[config.mk]
export PLATFORM = asap7
export DESIGN_NAME = ram_test_initiator
export DESIGN_NICKNAME = d
export VERILOG_FILES = /design/src/rtl/mem_bus_pkg.sv /design/src/rtl/ram_req_timer.sv /design/src/rtl/ram_test_initiator.sv
export SDC_FILE = /design/constraint.sdc
export NUM_CORES = 1
export LEC_CHECK = 0
export ABC_AREA = 0
export BUFFER_PORTS_ARGS = -buffer_cell BUFx3_ASAP7_75t_R
export CORE_ASPECT_RATIO = 0.5
export CORE_MARGIN = 1
export CORE_UTILIZATION = 50
export CORNER = TC
export CTS_BUF_LIST = BUFx4_ASAP7_75t_R BUFx8_ASAP7_75t_R BUFx16f_ASAP7_75t_R
export CTS_CLUSTER_SIZE = 8
export DETAILED_ROUTE_END_ITERATION = 7
export PLACE_DENSITY = 0.73
export SKIP_CTS_REPAIR_TIMING = 1
export SLEW_MARGIN = 20
export SYNTH_ARGS = -nofsm -noshare
export SYNTH_HDL_FRONTEND = slang
export SYNTH_SLANG_ARGS = --single-unit
[constraint.sdc]
# times in ps, capacitances in fF
create_clock -name clk -period 650 [get_ports clk]
set_input_delay 0 -clock clk [delete_from_list [all_inputs] [get_ports clk]]
set_output_delay 0 -clock clk [all_outputs]
set_load 0.5 [all_outputs]
[src/rtl/mem_bus_pkg.sv]
// Shared definitions for the RAM request bus: default widths, test-master FSM
// states and the write-pattern function used by the initiator and its models.
package mem_bus_pkg;

  localparam int ADDR_W_DEF = 16;
  localparam int DATA_W_DEF = 16;

  typedef enum logic [1:0] {
    IDLE  = 2'd0,
    WRITE = 2'd1,
    READ  = 2'd2,
    DONE  = 2'd3
  } test_state_e;

  // Callers truncate the result to their own data width.
  function automatic logic [31:0] pattern(input logic [31:0] addr,
                                          input logic [31:0] offset);
    return addr + offset;
  endfunction

endpackage

[src/rtl/ram_req_timer.sv]
// Request wait counter: counts stalled cycles of an outstanding request and
// flags expiry on the cycle that would bring the count to TIMEOUT.
module ram_req_timer #(
  parameter int TIMEOUT = 255
) (
  input  logic clk,
  input  logic rst,
  input  logic clr,
  input  logic en,
  output logic expire
);

  localparam int NEED_W = $clog2(TIMEOUT + 1);
  localparam int CW     = (NEED_W > 8) ? NEED_W : 8;

  logic [CW-1:0] cnt;

  always_ff @(posedge clk or posedge rst) begin
    if (rst)      cnt <= '0;
    else if (clr) cnt <= '0;
    else if (en)  cnt <= cnt + CW'(1);
  end

  // Fires on the TIMEOUT-th stalled edge so the abort lands exactly then.
  assign expire = en && !clr && (cnt == CW'(TIMEOUT - 1));

endmodule

[src/rtl/ram_test_initiator.sv]
// Memory self-test master: writes addr+PAT_OFFSET to every word, reads all back
// and compares, reporting pass/fail, failure count and first failing address.
module ram_test_initiator
  import mem_bus_pkg::*;
#(
  parameter int ADDR_W     = ADDR_W_DEF,
  parameter int DATA_W     = DATA_W_DEF,
  parameter int DEPTH      = 2048,
  parameter int PAT_OFFSET = 1,
  parameter int TIMEOUT    = 255
) (
  input  logic              clk,
  input  logic              rst,
  input  logic              start,
  output logic [ADDR_W-1:0] addr,
  output logic [DATA_W-1:0] wdata,
  output logic              write,
  output logic              valid,
  input  logic [DATA_W-1:0] rdata,
  input  logic              ready,
  input  logic              error,
  output logic              busy,
  output logic              done,
  output logic              pass,
  output logic [15:0]       fail_count,
  output logic [ADDR_W-1:0] first_fail_addr,
  output logic              timeout
);

  test_state_e       state, state_n;
  logic [ADDR_W-1:0] addr_n, ffa_n;
  logic [DATA_W-1:0] wdata_n, exp_rd, wd_first, wd_next;
  logic              write_n, valid_n, busy_n, done_n, pass_n, timeout_n;
  logic [15:0]       fc_n;

  logic xfer, start_ok, last, bad, tmr_exp;

  assign xfer     = valid && ready;
  assign start_ok = start && (state == IDLE || state == DONE);
  assign last     = (addr == ADDR_W'(DEPTH - 1));
  assign exp_rd   = DATA_W'(pattern(32'(addr), 32'(PAT_OFFSET)));
  assign wd_first = DATA_W'(pattern(32'd0, 32'(PAT_OFFSET)));
  assign wd_next  = DATA_W'(pattern(32'(addr) + 32'd1, 32'(PAT_OFFSET)));
  // Mismatch and error on the same read still count as one failure.
  assign bad      = xfer && (error || (state == READ && rdata != exp_rd));

  ram_req_timer #(.TIMEOUT(TIMEOUT)) u_timer (
    .clk    (clk),
    .rst    (rst),
    .clr    (xfer || start_ok),
    .en     (valid && !ready),
    .expire (tmr_exp)
  );

  always_comb begin
    state_n   = state;
    addr_n    = addr;
    wdata_n   = wdata;
    write_n   = write;
    valid_n   = valid;
    busy_n    = busy;
    done_n    = done;
    pass_n    = pass;
    fc_n      = fail_count;
    ffa_n     = first_fail_addr;
    timeout_n = timeout;
    case (state)
      IDLE, DONE: begin
        if (start_ok) begin
          state_n   = WRITE;
          addr_n    = '0;
          wdata_n   = wd_first;
          write_n   = 1'b1;
          valid_n   = 1'b1;
          busy_n    = 1'b1;
          done_n    = 1'b0;
          pass_n    = 1'b0;
          fc_n      = '0;
          ffa_n     = '0;
          timeout_n = 1'b0;
        end
      end
      WRITE, READ: begin
        if (tmr_exp) begin
          timeout_n = 1'b1;
          if (fail_count == 16'd0) ffa_n = addr;
          state_n = DONE;
          valid_n = 1'b0;
          busy_n  = 1'b0;
          done_n  = 1'b1;
          pass_n  = 1'b0;
        end else if (xfer) begin
          if (bad) begin
            if (fail_count != 16'hFFFF) fc_n = fail_count + 16'd1;
            if (fail_count == 16'd0)    ffa_n = addr;
          end
          if (state == WRITE) begin
            if (last) begin
              state_n = READ;
              addr_n  = '0;
              write_n = 1'b0;
              wdata_n = wd_first;
            end else begin
              addr_n  = addr + ADDR_W'(1);
              wdata_n = wd_next;
            end
          end else begin
            if (last) begin
              state_n = DONE;
              valid_n = 1'b0;
              busy_n  = 1'b0;
              done_n  = 1'b1;
              pass_n  = (fc_n == 16'd0) && !timeout;
            end else begin
              addr_n = addr + ADDR_W'(1);
            end
          end
        end
      end
      default: state_n = IDLE;
    endcase
  end

  always_ff @(posedge clk or posedge rst) begin
    if (rst) begin
      state           <= IDLE;
      addr            <= '0;
      wdata           <= '0;
      write           <= 1'b0;
      valid           <= 1'b0;
      busy            <= 1'b0;
      done            <= 1'b0;
      pass            <= 1'b0;
      fail_count      <= '0;
      first_fail_addr <= '0;
      timeout         <= 1'b0;
    end else begin
      state           <= state_n;
      addr            <= addr_n;
      wdata           <= wdata_n;
      write           <= write_n;
      valid           <= valid_n;
      busy            <= busy_n;
      done            <= done_n;
      pass            <= pass_n;
      fail_count      <= fc_n;
      first_fail_addr <= ffa_n;
      timeout         <= timeout_n;
    end
  end

endmodule

==> flow_results.xml, run 1 <==
<?xml version="1.0" encoding="UTF-8"?>
<metrics>
  <group name="run_status">
    <metric name="status" unit="">completed</metric>
  </group>
  <group name="synthesis">
    <metric name="cell_area_after_synthesis" unit="um2">74.69</metric>
    <metric name="synth_seq_cells" unit="">79</metric>
    <metric name="dominant_combinational_cell_family_by_area_after_synthesis" unit="">simple AND/OR/NAND/NOR gates</metric>
    <metric name="yosysSeqAreaShare" unit="%">40.09</metric>
    <metric name="synth_cell_types" unit="">38</metric>
    <metric name="synthesis.area_per_instance" unit="um2">0.1358</metric>
    <metric name="yosys.area_share.simple" unit="%">23.23</metric>
    <metric name="async_reset_ff_share" unit="%">100.0</metric>
    <metric name="synth.yosys.warnings" unit="">1</metric>
    <metric name="post_synth_top_flop" unit="">DFFASRHQNx1_ASAP7_75t_R</metric>
    <metric name="synthAdderAreaFrac" unit="%">0</metric>
    <metric name="synth_compound_area_share" unit="%">20.14</metric>
    <metric name="xor_xnor_share_of_the_synthesized_area" unit="%">7.769</metric>
    <metric name="syn-instance-count" unit="">550</metric>
  </group>
  <group name="final_layout">
    <metric name="layout.cells.most_common" unit="">BUFx3_ASAP7_75t_R</metric>
    <metric name="stdcell_area" unit="um2">88.14</metric>
    <metric name="fin_nets" unit="">734</metric>
    <metric name="drive_above_1_share" unit="%">29.39</metric>
    <metric name="synthToLayoutAreaGrowth" unit="%">18.00</metric>
    <metric name="mostFrequentLayoutCells" unit="">BUFx3_ASAP7_75t_R, INVx1_ASAP7_75t_R, DFFASRHQNx1_ASAP7_75t_R, TIEHIx1_ASAP7_75t_R, OR3x1_ASAP7_75t_R</metric>
    <metric name="antennaDiodeCount" unit="">0</metric>
    <metric name="instances_no_fill" unit="">780</metric>
  </group>
  <group name="cts">
    <metric name="cts-root-buf" unit="">BUFx4_ASAP7_75t_R</metric>
    <metric name="clk_latency_worst_skew_pair" unit="ps">65</metric>
    <metric name="ctsHtreeMaxLevel" unit="">3</metric>
    <metric name="cts_buffers" unit="">9</metric>
    <metric name="cts.sink_count" unit="">79</metric>
    <metric name="deepest_clock_path_buffer_count" unit="">2</metric>
    <metric name="tritoncts" unit="">done</metric>
    <metric name="clk_pin_slew" unit="ps">27</metric>
  </group>
  <group name="setup_path">
    <metric name="timing.critical_path.slowest_stage_cell" unit="">DFFASRHQNx1_ASAP7_75t_R</metric>
    <metric name="critical_path.max_stage_delay" unit="ps">91</metric>
    <metric name="timing.critical_path.mode_cell" unit="">AND4x1_ASAP7_75t_R</metric>
    <metric name="worst_setup_sp" unit="">addr[2]</metric>
    <metric name="worst_setup_path_end_kind" unit="">register</metric>
    <metric name="crit_path_start_kind" unit="">register</metric>
    <metric name="cp_cell_instances" unit="">OR4x1, OR3x1, AND4x1, OR4x1, AND5x2, AOI211x1, BUFx3, AND4x1, XNOR2x1, AND4x1, AO31x2</metric>
    <metric name="crit_path_max_fanout" unit="">20</metric>
    <metric name="path_class" unit="">register to register</metric>
    <metric name="worst_ep_required_time" unit="ps">698</metric>
    <metric name="critical_path_arrival" unit="ps">610</metric>
    <metric name="worstReg2RegStart" unit="">addr[2]</metric>
  </group>
  <group name="floorplanning">
    <metric name="chipHeight" unit="um">10.64</metric>
    <metric name="core_area" unit="um2">144.2</metric>
    <metric name="floorplan.io_pins" unit="">91</metric>
    <metric name="die_width" unit="um">19.29</metric>
    <metric name="design.die.area" unit="um2">205.3</metric>
    <metric name="std_cell_rows" unit="">31</metric>
    <metric name="initial_core_util" unit="%">51.80</metric>
  </group>
  <group name="detailed_routing">
    <metric name="dr.first_iter.drc_count" unit="">220</metric>
    <metric name="routed-wl-m4" unit="um">178</metric>
    <metric name="post_drt_wl_per_cell" unit="um">2.124</metric>
    <metric name="drt-vias-per-instance" unit="">7.627</metric>
    <metric name="drt_drc_violations_left" unit="">0</metric>
    <metric name="ant_nets" unit="">0</metric>
    <metric name="dr_total_vias" unit="">5949</metric>
    <metric name="wl_m3" unit="um">787</metric>
    <metric name="routedLengthm2" unit="um">635</metric>
    <metric name="wirelength" unit="um">1657</metric>
    <metric name="detail_route.first_pass.iterations" unit="">4</metric>
  </group>
  <group name="placement">
    <metric name="hpwl" unit="um">1200</metric>
    <metric name="routabilityCongestion" unit="">0.5668</metric>
    <metric name="placed_cells_incl_taps" unit="">753</metric>
    <metric name="io_buffers" unit="">90</metric>
    <metric name="detailedPlace.worstSlack" unit="ps">104.6</metric>
    <metric name="cell_area_after_placement" unit="um2">85.44</metric>
  </group>
  <group name="min_path">
    <metric name="hold_start" unit="">start</metric>
    <metric name="worst_hold_class" unit="">input port to register</metric>
  </group>
  <group name="power">
    <metric name="leakagePower" unit="nW">72.24</metric>
    <metric name="comb_power_share" unit="%">52.0</metric>
    <metric name="clock_power_share" unit="%">18.7</metric>
    <metric name="sequentialPowerShare" unit="%">29.4</metric>
    <metric name="power.density_cell_area" unit="nW/um2">5040</metric>
    <metric name="total_switching_power" unit="uW">212.3</metric>
    <metric name="power_switching_share" unit="%">47.78</metric>
    <metric name="intPower" unit="uW">231.9</metric>
    <metric name="peak_vdd_ir" unit="mV">2.295</metric>
  </group>
  <group name="sta">
    <metric name="setup_total_negative_slack" unit="ps">0</metric>
    <metric name="final_period_minus_worst_setup_slack" unit="ps">562.2</metric>
    <metric name="number_of_failing_hold_endpoints_at_the_final_stage" unit="">0</metric>
    <metric name="setup_violations" unit="">0</metric>
    <metric name="tightest_slew" unit="ps">197.9</metric>
    <metric name="slew_headroom" unit="%">38.16</metric>
    <metric name="fin_ws" unit="ps">87.81</metric>
    <metric name="timing.final.crit_share" unit="%">86.49</metric>
    <metric name="rsz0062_at_grt" unit="">no</metric>
    <metric name="final_count_of_pins_violating_max_slew" unit="">0</metric>
    <metric name="final.hold.worst_slack" unit="ps">1.910</metric>
    <metric name="skew" unit="ps">5.193</metric>
    <metric name="maxClockFrequency" unit="GHz">1.779</metric>
  </group>
  <group name="grt">
    <metric name="vias_in_the_first_global_route" unit="">5190</metric>
    <metric name="grt_first_pass_wirelength" unit="um">2608</metric>
    <metric name="gr-total-overflow" unit="">0</metric>
    <metric name="maximum_number_of_pins_on_one_net_before_global_route_repair" unit="">80</metric>
    <metric name="groute.usage.overall" unit="%">9.949</metric>
  </group>
  <group name="run">
    <metric name="maxCapViolCount" unit="">0</metric>
  </group>
</metrics>
-- cells in the mapped netlist (2+ instances only) --
cell type | count | share of area (%)
INVx1_ASAP7_75t_R | 83 | 4.9
DFFASRHQNx1_ASAP7_75t_R | 79 | 40
OR3x1_ASAP7_75t_R | 50 | 5.9
AO21x1_ASAP7_75t_R | 39 | 4.6
OAI21x1_ASAP7_75t_R | 34 | 5.3
AO32x1_ASAP7_75t_R | 28 | 4.4
AND4x1_ASAP7_75t_R | 23 | 3.1
NAND2x1_ASAP7_75t_R | 22 | 2.6
BUFx2_ASAP7_75t_R | 18 | 1.8
NOR2x1_ASAP7_75t_R | 18 | 2.1
XNOR2x2_ASAP7_75t_R | 18 | 3.9
AND3x1_ASAP7_75t_R | 16 | 1.9
XOR2x2_ASAP7_75t_R | 16 | 3.4
AND2x2_ASAP7_75t_R | 15 | 1.8
OR4x1_ASAP7_75t_R | 14 | 1.9
OR2x2_ASAP7_75t_R | 13 | 1.5
OA21x2_ASAP7_75t_R | 11 | 1.5
BUFx3_ASAP7_75t_R | 9 | 1.1
OA211x2_ASAP7_75t_R | 7 | 1.1
AOI21x1_ASAP7_75t_R | 5 | 0.78
BUFx6f_ASAP7_75t_R | 4 | 0.78
OR5x1_ASAP7_75t_R | 4 | 0.62
AND5x1_ASAP7_75t_R | 3 | 0.47
AOI211x1_ASAP7_75t_R | 3 | 0.70
OAI22x1_ASAP7_75t_R | 3 | 0.59
AO31x2_ASAP7_75t_R | 2 | 0.62
NAND3x1_ASAP7_75t_R | 2 | 0.43
-- per-stage QoR --
| step | utilization, % | total power [mW] |
|---|---|---|
| 5_1_grt | 61.13 | 0.4614 |
| 3_3_place_gp | 59.26 | 0.3592 |
| 2_1_floorplan | - | 0.3224 |
| 4_1_cts | 60.27 | 0.4415 |
| 3_5_place_dp | 59.26 | 0.3598 |
| 6_report | 61.13 | 0.4442 |
-- final cells by class --
type	count	area, um2
Fill cell	804	56.05
Multi-Input combinational cell	354	38.20
Inverter	84	3.718
Sequential cell	79	29.95
Timing Repair Buffer	106	9.550
Tie cell	79	3.455
Tap cell	62	1.808
Clock inverter	6	0.4374
Clock buffer	10	1.021
-- metal layers --
metal | up-vias | share of wire, % | track usage (%)
M1 | 2156 | - | -
M5 | 0 | 3.4 | 2.631
M7 | - | 0 | 0
M4 | 72 | 11 | 3.012
M3 | 424 | 47 | 18.91
M6 | 0 | 0 | 0
M2 | 3297 | 38 | 24.20
-- logic make-up (layout without fill, tap and decap cells) --
family | count (synthesis) | count (layout)
AND/OR/NAND/NOR | 184 | 184
buffers and inverters | 116 | 206
flip-flops | 79 | 79
AO/OA/AOI/OAI | 134 | 134
XOR/XNOR | 36 | 36
other | 1 | 79
-- final timing paths --
path / slack, ps / cells after the start / end
max: 88 / 11 / pass
min: 2 / 5 / write
max reg2reg: 88 / 11 / pass
min reg2reg: 55 / 1 / first_fail_addr[9]
max in group asynchronous: 558 / 7 / first_fail_addr[3]
min in group asynchronous: 11 / 6 / u_timer.cnt[3]
-- power groups by stage --
stage	logic, mW	registers [mW]	clock network (mW)
after global placement	0.226	0.133	0
after floorplan	0.195	0.127	0
final	0.231	0.130	0.0830
after CTS	0.227	0.130	0.0839
after detailed placement	0.227	0.133	0
after global routing	0.242	0.132	0.0880
-- critical path: cells and delay by family, from the launching register on --
kind	cells	cell delay, ps
buffers and inverters	1	41
XOR/XNOR	1	26
flip-flops	1	91
AO/OA/AOI/OAI	2	39
AND/OR/NAND/NOR	7	339
-- state kept, by name (all words and copies together), names as in the netlist --
| register | cells |
|---|---|
| addr | 16 |
| fail_count | 16 |
| first_fail_addr | 16 |
| wdata | 16 |
| u_timer.cnt | 8 |
| state | 2 |
| busy | 1 |
| done | 1 |
| pass | 1 |
| timeout | 1 |
| write | 1 |
Note: power is estimated with default switching activity, not from simulation.
==> inputs of run 2 (changes only) <==
ABC_AREA = 1   (was 0)
PLACE_DENSITY = 0.72   (was 0.73)
SETUP_SLACK_MARGIN = 10.0   (was default)
==> run 2 against run 1 <==
Worst hold slack worse by 1.3 ps. Register-to-register slack worse by 13 ps. Clock power up 8.1%. Sequential power is essentially flat. Sequential share of layout area is 3.1 points lower. Synthesized area rose by 12%. Via count is 9.2% higher. Non-clock buffer count decreased by 2. Critical path depth is 4 higher. Clock-buffer cell count grew 1. Fmax down 2.3%. Global-route usage is 0.29 points higher. Largest power group unchanged.
==> flow_results.xml, run 2 <==
<?xml version="1.0" encoding="UTF-8"?>
<metrics>
  <group name="synthesis">
    <metric name="synth_cell_types" unit="">34</metric>
    <metric name="top_cells_by_area_synth" unit="">DFFASRHQNx1_ASAP7_75t_R, NOR2x1_ASAP7_75t_R, NAND2x1_ASAP7_75t_R, INVx1_ASAP7_75t_R, OAI21x1_ASAP7_75t_R</metric>
    <metric name="post_synth_top_flop" unit="">DFFASRHQNx1_ASAP7_75t_R</metric>
    <metric name="syn-instance-count" unit="">662</metric>
    <metric name="cell_area_after_synthesis" unit="um2">83.37</metric>
    <metric name="yosysSeqAreaShare" unit="%">35.92</metric>
    <metric name="synthesis.area_per_instance" unit="um2">0.1259</metric>
    <metric name="post-synth-top-count-cell" unit="">INVx1_ASAP7_75t_R</metric>
    <metric name="synthDominantAreaCellType" unit="">DFFASRHQNx1_ASAP7_75t_R</metric>
    <metric name="ys_top_cells_by_count" unit="">INVx1_ASAP7_75t_R, DFFASRHQNx1_ASAP7_75t_R, NOR2x1_ASAP7_75t_R, NAND2x1_ASAP7_75t_R, OAI21x1_ASAP7_75t_R</metric>
    <metric name="async_reset_ff_share" unit="%">100.0</metric>
    <metric name="synth.yosys.warnings" unit="">1</metric>
    <metric name="synth_seq_cells" unit="">79</metric>
    <metric name="yosys.area.top_type_share" unit="%">35.92</metric>
  </group>
  <group name="sta">
    <metric name="final_period_minus_worst_setup_slack" unit="ps">575.3</metric>
    <metric name="number_of_failing_hold_endpoints_at_the_final_stage" unit="">0</metric>
    <metric name="tightest_slew" unit="ps">160.9</metric>
    <metric name="setup_violations" unit="">0</metric>
    <metric name="timing.final.crit_share" unit="%">88.51</metric>
    <metric name="setup_total_negative_slack" unit="ps">0</metric>
    <metric name="slew_headroom" unit="%">49.73</metric>
    <metric name="rsz0062_at_grt" unit="">no</metric>
    <metric name="final_count_of_pins_violating_max_slew" unit="">0</metric>
    <metric name="skew" unit="ps">5.245</metric>
    <metric name="final.hold.worst_slack" unit="ps">0.6485</metric>
    <metric name="maxClockFrequency" unit="GHz">1.738</metric>
  </group>
  <group name="detailed_routing">
    <metric name="detail_route.first_pass.iterations" unit="">4</metric>
    <metric name="drt_drc_violations_left" unit="">0</metric>
    <metric name="dr.first_iter.drc_count" unit="">152</metric>
    <metric name="dr_total_vias" unit="">6494</metric>
    <metric name="ant_nets" unit="">0</metric>
    <metric name="post_drt_wl_per_cell" unit="um">2.069</metric>
    <metric name="wirelength" unit="um">1862</metric>
    <metric name="drt-vias-per-instance" unit="">7.216</metric>
  </group>
  <group name="floorplanning">
    <metric name="std_cell_rows" unit="">33</metric>
    <metric name="floorplan.io_pins" unit="">91</metric>
    <metric name="core_area" unit="um2">162.1</metric>
    <metric name="chipHeight" unit="um">11.13</metric>
    <metric name="die_width" unit="um">20.26</metric>
    <metric name="design.die.area" unit="um2">225.5</metric>
    <metric name="initial_core_util" unit="%">51.42</metric>
  </group>
  <group name="setup_path">
    <metric name="timing.reg2reg.worst_path_depth" unit="">15</metric>
    <metric name="cp_cell_instances" unit="">NOR2x1, NAND2x1, NOR2x1, NAND2x1, INVx1, NOR2x1, XNOR2x2, AND2x2, NAND2x1, OAI21x1, AOI21x1, NOR2x1, OR3x1, INVx3, OAI21x1</metric>
    <metric name="crit_path_start_kind" unit="">register</metric>
    <metric name="crit_path_max_fanout" unit="">17</metric>
    <metric name="timing.critical_path.mode_cell" unit="">NOR2x1_ASAP7_75t_R</metric>
    <metric name="worst_ep_required_time" unit="ps">708</metric>
    <metric name="critical_path.max_stage_delay" unit="ps">96</metric>
    <metric name="worst_setup_path_end_kind" unit="">register</metric>
    <metric name="critPathTopFamily" unit="">simple AND/OR/NAND/NOR gates</metric>
    <metric name="worstReg2RegStart" unit="">addr[1]</metric>
    <metric name="worst-r2r-setup-slack" unit="ps">75</metric>
    <metric name="timing.critical_path.slowest_stage_cell" unit="">DFFASRHQNx1_ASAP7_75t_R</metric>
    <metric name="critical_path_arrival" unit="ps">633</metric>
    <metric name="timing.critical_path.buf_inv" unit="">2</metric>
    <metric name="timing.rr.end" unit="">first_fail_addr[14]</metric>
    <metric name="path_class" unit="">register to register</metric>
  </group>
  <group name="final_layout">
    <metric name="layout.cells.most_common" unit="">INVx1_ASAP7_75t_R</metric>
    <metric name="antennaDiodeCount" unit="">0</metric>
    <metric name="mostFrequentLayoutCells" unit="">INVx1_ASAP7_75t_R, BUFx3_ASAP7_75t_R, DFFASRHQNx1_ASAP7_75t_R, TIEHIx1_ASAP7_75t_R, NOR2x1_ASAP7_75t_R</metric>
    <metric name="layout.area.seq" unit="um2">29.95</metric>
    <metric name="utilization_after_layout" unit="%">59.80</metric>
    <metric name="multi_input_comb_area" unit="um2">45.15</metric>
    <metric name="drive_above_1_share" unit="%">22.42</metric>
    <metric name="fin_nets" unit="">850</metric>
    <metric name="fillers" unit="">919</metric>
    <metric name="synthToLayoutAreaGrowth" unit="%">16.30</metric>
  </group>
  <group name="min_path">
    <metric name="worst_hold_path.endpoint" unit="">fail_count[13]</metric>
    <metric name="hold_start" unit="">error</metric>
    <metric name="worst_hold_class" unit="">input port to register</metric>
    <metric name="hold_depth" unit="">5</metric>
  </group>
  <group name="run_status">
    <metric name="status" unit="">completed</metric>
  </group>
  <group name="placement">
    <metric name="io_buffers" unit="">90</metric>
    <metric name="routabilityCongestion" unit="">0.5896</metric>
    <metric name="hpwl" unit="um">1439</metric>
  </group>
  <group name="cts">
    <metric name="clk_pin_slew" unit="ps">27</metric>
    <metric name="clk_latency_worst_skew_pair" unit="ps">66</metric>
    <metric name="ctsHtreeMaxLevel" unit="">3</metric>
    <metric name="cts_buffers" unit="">9</metric>
    <metric name="tritoncts" unit="">done</metric>
    <metric name="cts.sink_count" unit="">79</metric>
    <metric name="deepest_clock_path_buffer_count" unit="">2</metric>
    <metric name="cts-root-buf" unit="">BUFx4_ASAP7_75t_R</metric>
  </group>
  <group name="grt">
    <metric name="maximum_number_of_pins_on_one_net_before_global_route_repair" unit="">52</metric>
    <metric name="grt_first_pass_wirelength" unit="um">2949</metric>
    <metric name="gr-total-overflow" unit="">0</metric>
    <metric name="vias_in_the_first_global_route" unit="">5853</metric>
    <metric name="groute.usage.overall" unit="%">10.24</metric>
  </group>
  <group name="power">
    <metric name="power.density_cell_area" unit="nW/um2">4945</metric>
    <metric name="peak_vdd_ir" unit="mV">2.297</metric>
    <metric name="leakagePower" unit="nW">75.87</metric>
  </group>
  <group name="run">
    <metric name="maxCapViolCount" unit="">0</metric>
  </group>
</metrics>
-- run 2: cell types whose count changed after synthesis, moves of 10 or more --
| cell | before | now |
|---|---|---|
| AO21x1_ASAP7_75t_R | 39 | 22 |
| AND4x1_ASAP7_75t_R | 23 | 4 |
| NOR2x1_ASAP7_75t_R | 18 | 76 |
| INVx1_ASAP7_75t_R | 83 | 128 |
| OR2x2_ASAP7_75t_R | 13 | 1 |
| XNOR2x2_ASAP7_75t_R | 18 | 7 |
| NAND2x1_ASAP7_75t_R | 22 | 75 |
| OR3x1_ASAP7_75t_R | 50 | 18 |
| AO22x1_ASAP7_75t_R | 0 | 10 |
| AOI21x1_ASAP7_75t_R | 5 | 24 |
| OR4x1_ASAP7_75t_R | 14 | 1 |
| NAND3x1_ASAP7_75t_R | 2 | 19 |
-- run 2: cell type report --
cell class / count / share of cell area (%)
multi-input combinational: 423 / 46.57
sequential: 79 / 30.89
timing repair buffer: 104 / 9.248
inverter: 133 / 6.105
tie: 79 / 3.564
tap: 66 / 1.985
clock buffer: 11 / 1.233
clock inverter: 5 / 0.4060
-- run 2: stage by stage --
step	power, mW	worst slack (ps)	area [um2]	std cells
detailed placement	0.3878	85.23	94.71	875
floorplan	0.3506	166.1	86.78	740
global route	0.4976	53.98	96.96	900
finish	0.4795	74.66	96.96	900
global placement	0.3861	101.2	94.71	875
CTS	0.4764	81.64	96.30	891
-- run 2: how the worst max path moves through the flow --
stage          slack, ps                   to     from  depth (start not counted)
3_3_place_gp         101  first_fail_addr[12]  addr[0]                         15
3_5_place_dp          85  first_fail_addr[14]  addr[0]                         15
5_1_grt               54  first_fail_addr[12]  addr[1]                         15
2_1_floorplan        166   first_fail_addr[5]  addr[5]                         17
4_1_cts               82  first_fail_addr[14]  addr[1]                         15
6_report              75  first_fail_addr[14]  addr[1]                         15
-- run 2: cells by family after synthesis --
logic type      share of synthesized area [%]
buf+inv                                 9.864
compound gates                          19.71
xor+xnor                                4.617
other cells                           0.05247
simple gates                            29.84
flops                                   35.92
-- run 2: report_power, final --
part           internal (mW)  total (mW)  switching [mW]
clock                 0.0361      0.0897          0.0536
sequential             0.114       0.132          0.0188
combinational         0.0898       0.258           0.168
-- run 2: worst register-to-register path, delay by kind of cell, from the launching register on --
family	cells	stage delay (ps)
AND/OR/NAND/NOR	9	280
buffers and inverters	2	83
AO/OA/AOI/OAI	3	66
flip-flops	1	96
XOR/XNOR	1	42
-- run 2: metal layers --
layer  track usage (%)  wire [um]
M7                   0          0
M6                   0          0
M5               2.416         56
M4               3.064        206
M3               19.61        871
M2               24.95        727
==> inputs of run 3 (changes only) <==
clock period = 530 ps   (was 650 ps; I/O delays follow)
==> run 3 against run 2 <==
Utilization grew 1.6 points. Fmax grew 15%. Worst hold slack gained 0.67 ps. Critical path type unchanged.
==> flow_results.xml, run 3 (synthesis gave the netlist of run 2 again) <==
<?xml version="1.0" encoding="UTF-8"?>
<metrics>
  <group name="run_status">
    <metric name="status" unit="">completed</metric>
  </group>
  <group name="detailed_routing">
    <metric name="drt_drc_violations_left" unit="">0</metric>
    <metric name="wirelength" unit="um">1881</metric>
    <metric name="post_drt_wl_per_cell" unit="um">2.034</metric>
    <metric name="detail_route.first_pass.iterations" unit="">4</metric>
    <metric name="ant_nets" unit="">0</metric>
    <metric name="dr.first_iter.drc_count" unit="">126</metric>
    <metric name="dr_total_vias" unit="">6517</metric>
    <metric name="drt-vias-per-instance" unit="">7.045</metric>
  </group>
  <group name="setup_path">
    <metric name="cp_cell_instances" unit="">NOR2x2, NAND2x2, NOR2x2, AND2x2, NOR2x1, XOR2x2, NAND2x2, INVx1, NAND2x1, OAI21x1, AOI21x1, NOR2x1, OR3x1, BUFx3, OR3x1, OAI21x1</metric>
    <metric name="worst_ep_required_time" unit="ps">578</metric>
    <metric name="timing.critical_path.slowest_stage_cell" unit="">DFFASRHQNx1_ASAP7_75t_R</metric>
    <metric name="critical_path_arrival" unit="ps">550</metric>
    <metric name="crit_path_max_fanout" unit="">17</metric>
    <metric name="crit_path_start_kind" unit="">register</metric>
    <metric name="path_class" unit="">register to register</metric>
    <metric name="critical_path.max_stage_delay" unit="ps">76</metric>
    <metric name="worst_setup_path_end_kind" unit="">register</metric>
  </group>
  <group name="power">
    <metric name="sequentialPowerShare" unit="%">26.3</metric>
    <metric name="total_switching_power" unit="uW">299.7</metric>
    <metric name="leakagePower" unit="nW">81.37</metric>
    <metric name="intPower" unit="uW">298.8</metric>
    <metric name="peak_vdd_ir" unit="mV">2.255</metric>
    <metric name="power_switching_share" unit="%">50.07</metric>
    <metric name="power.density_cell_area" unit="nW/um2">6016</metric>
    <metric name="clock_power_share" unit="%">17.8</metric>
    <metric name="comb_power_share" unit="%">55.9</metric>
  </group>
  <group name="floorplanning">
    <metric name="core_area" unit="um2">162.1</metric>
    <metric name="design.die.area" unit="um2">225.5</metric>
    <metric name="initial_core_util" unit="%">51.42</metric>
    <metric name="die_width" unit="um">20.26</metric>
    <metric name="floorplan.io_pins" unit="">91</metric>
    <metric name="chipHeight" unit="um">11.13</metric>
    <metric name="std_cell_rows" unit="">33</metric>
  </group>
  <group name="sta">
    <metric name="final_count_of_pins_violating_max_slew" unit="">0</metric>
    <metric name="maxClockFrequency" unit="GHz">1.992</metric>
    <metric name="slew_headroom" unit="%">32.65</metric>
    <metric name="tightest_slew" unit="ps">215.5</metric>
    <metric name="timing.final.crit_share" unit="%">94.70</metric>
    <metric name="number_of_failing_hold_endpoints_at_the_final_stage" unit="">0</metric>
    <metric name="setup_total_negative_slack" unit="ps">0</metric>
    <metric name="final_period_minus_worst_setup_slack" unit="ps">501.9</metric>
    <metric name="skew" unit="ps">5.481</metric>
    <metric name="setup_violations" unit="">0</metric>
    <metric name="rsz0062_at_grt" unit="">no</metric>
  </group>
  <group name="cts">
    <metric name="cts-root-buf" unit="">BUFx4_ASAP7_75t_R</metric>
    <metric name="cts.sink_count" unit="">79</metric>
    <metric name="clk_pin_slew" unit="ps">28</metric>
    <metric name="tritoncts" unit="">done</metric>
    <metric name="cts_buffers" unit="">9</metric>
    <metric name="clk_latency_worst_skew_pair" unit="ps">66</metric>
    <metric name="deepest_clock_path_buffer_count" unit="">2</metric>
    <metric name="ctsHtreeMaxLevel" unit="">3</metric>
  </group>
  <group name="placement">
    <metric name="hpwl" unit="um">1454</metric>
    <metric name="io_buffers" unit="">90</metric>
    <metric name="routabilityCongestion" unit="">0.5768</metric>
    <metric name="cell_area_after_placement" unit="um2">95.91</metric>
  </group>
  <group name="grt">
    <metric name="groute.usage.overall" unit="%">10.30</metric>
    <metric name="vias_in_the_first_global_route" unit="">5821</metric>
    <metric name="gr-total-overflow" unit="">0</metric>
    <metric name="maximum_number_of_pins_on_one_net_before_global_route_repair" unit="">45</metric>
    <metric name="grt_first_pass_wirelength" unit="um">2977</metric>
  </group>
  <group name="final_layout">
    <metric name="fin_nets" unit="">876</metric>
    <metric name="layout.area.seq" unit="um2">29.95</metric>
    <metric name="layout.cells.most_common" unit="">INVx1_ASAP7_75t_R</metric>
    <metric name="drive_above_1_share" unit="%">25.03</metric>
    <metric name="stdcell_area" unit="um2">99.51</metric>
    <metric name="synthToLayoutAreaGrowth" unit="%">19.36</metric>
    <metric name="mostFrequentLayoutCells" unit="">INVx1_ASAP7_75t_R, BUFx3_ASAP7_75t_R, DFFASRHQNx1_ASAP7_75t_R, TIEHIx1_ASAP7_75t_R, NOR2x1_ASAP7_75t_R</metric>
    <metric name="multi_input_comb_area" unit="um2">45.33</metric>
    <metric name="fillers" unit="">908</metric>
    <metric name="antennaDiodeCount" unit="">0</metric>
  </group>
  <group name="run">
    <metric name="maxCapViolCount" unit="">0</metric>
  </group>
  <group name="min_path">
    <metric name="worst_hold_class" unit="">input port to register</metric>
  </group>
</metrics>
[run 3: changes by cell type in the layout (fill, tap and decap cells not counted), sizes merged]
cell  previous run  this run
INV            138       139
BUF            115       139
[run 3: final cells by class]
type,count,share of cell area (%)
sequential,79,30.10
clock inverter,6,0.5714
inverter,133,5.963
tap,66,1.934
tie,79,3.473
clock buffer,9,0.9231
multi-input combinational,423,45.55
timing repair buffer,130,11.49
[run 3: worst paths after layout]
kind                                from             endpoint  slack [ps]  cells past startpoint
max in group asynchronous            rst        fail_count[4]         395                      5
worst max-delay path             addr[2]   first_fail_addr[4]          28                     16
worst min-delay path               start       fail_count[15]           1                      6
worst min register to register  wdata[2]             wdata[2]          55                      1
worst max register to register   addr[2]   first_fail_addr[4]          28                     16
min in group asynchronous            rst  first_fail_addr[14]           6                      4
[run 3: power by group through the flow]
stage,combinational (mW),clock (mW),sequential (mW)
floorplan,0.275,0,0.155
detailed placement,0.327,0,0.161
global placement,0.325,0,0.161
finish,0.335,0.106,0.158
CTS,0.328,0.107,0.158
global route,0.350,0.113,0.159
[run 3: metrics by stage]
stage / power (mW) / utilization [%] / setup slack, ps / instances / hold WS (ps)
after global placement: 0.4859 / 59.15 / 24.14 / 888 / 26.43
after floorplan: 0.4299 / - / 46.13 / 740 / 7.897
after CTS: 0.5925 / 60.07 / 18.17 / 903 / -47.20
after global routing: 0.6213 / 61.37 / 13.16 / 925 / -0.3888
final: 0.5986 / 61.37 / 28.08 / 925 / 1.321
after detailed placement: 0.4884 / 59.15 / 20.47 / 888 / 26.21
[run 3: worst max-delay path, delay by kind of cell (launching register included)]
kind / cells / cell delay [ps]
xor+xnor: 1 / 38
buf+inv: 2 / 42
compound gates: 3 / 54
simple gates: 10 / 260
flops: 1 / 76
[run 3: routing by layer]
layer | track usage, % | routed length [um] | vias up
M1 | - | - | 2447
M2 | 25.34 | 716 | 3592
M3 | 20.19 | 901 | 413
M4 | 2.770 | 214 | 65
M5 | 1.854 | 48 | 0
M6 | 0 | 0 | 0
M7 | 0 | 0 | -
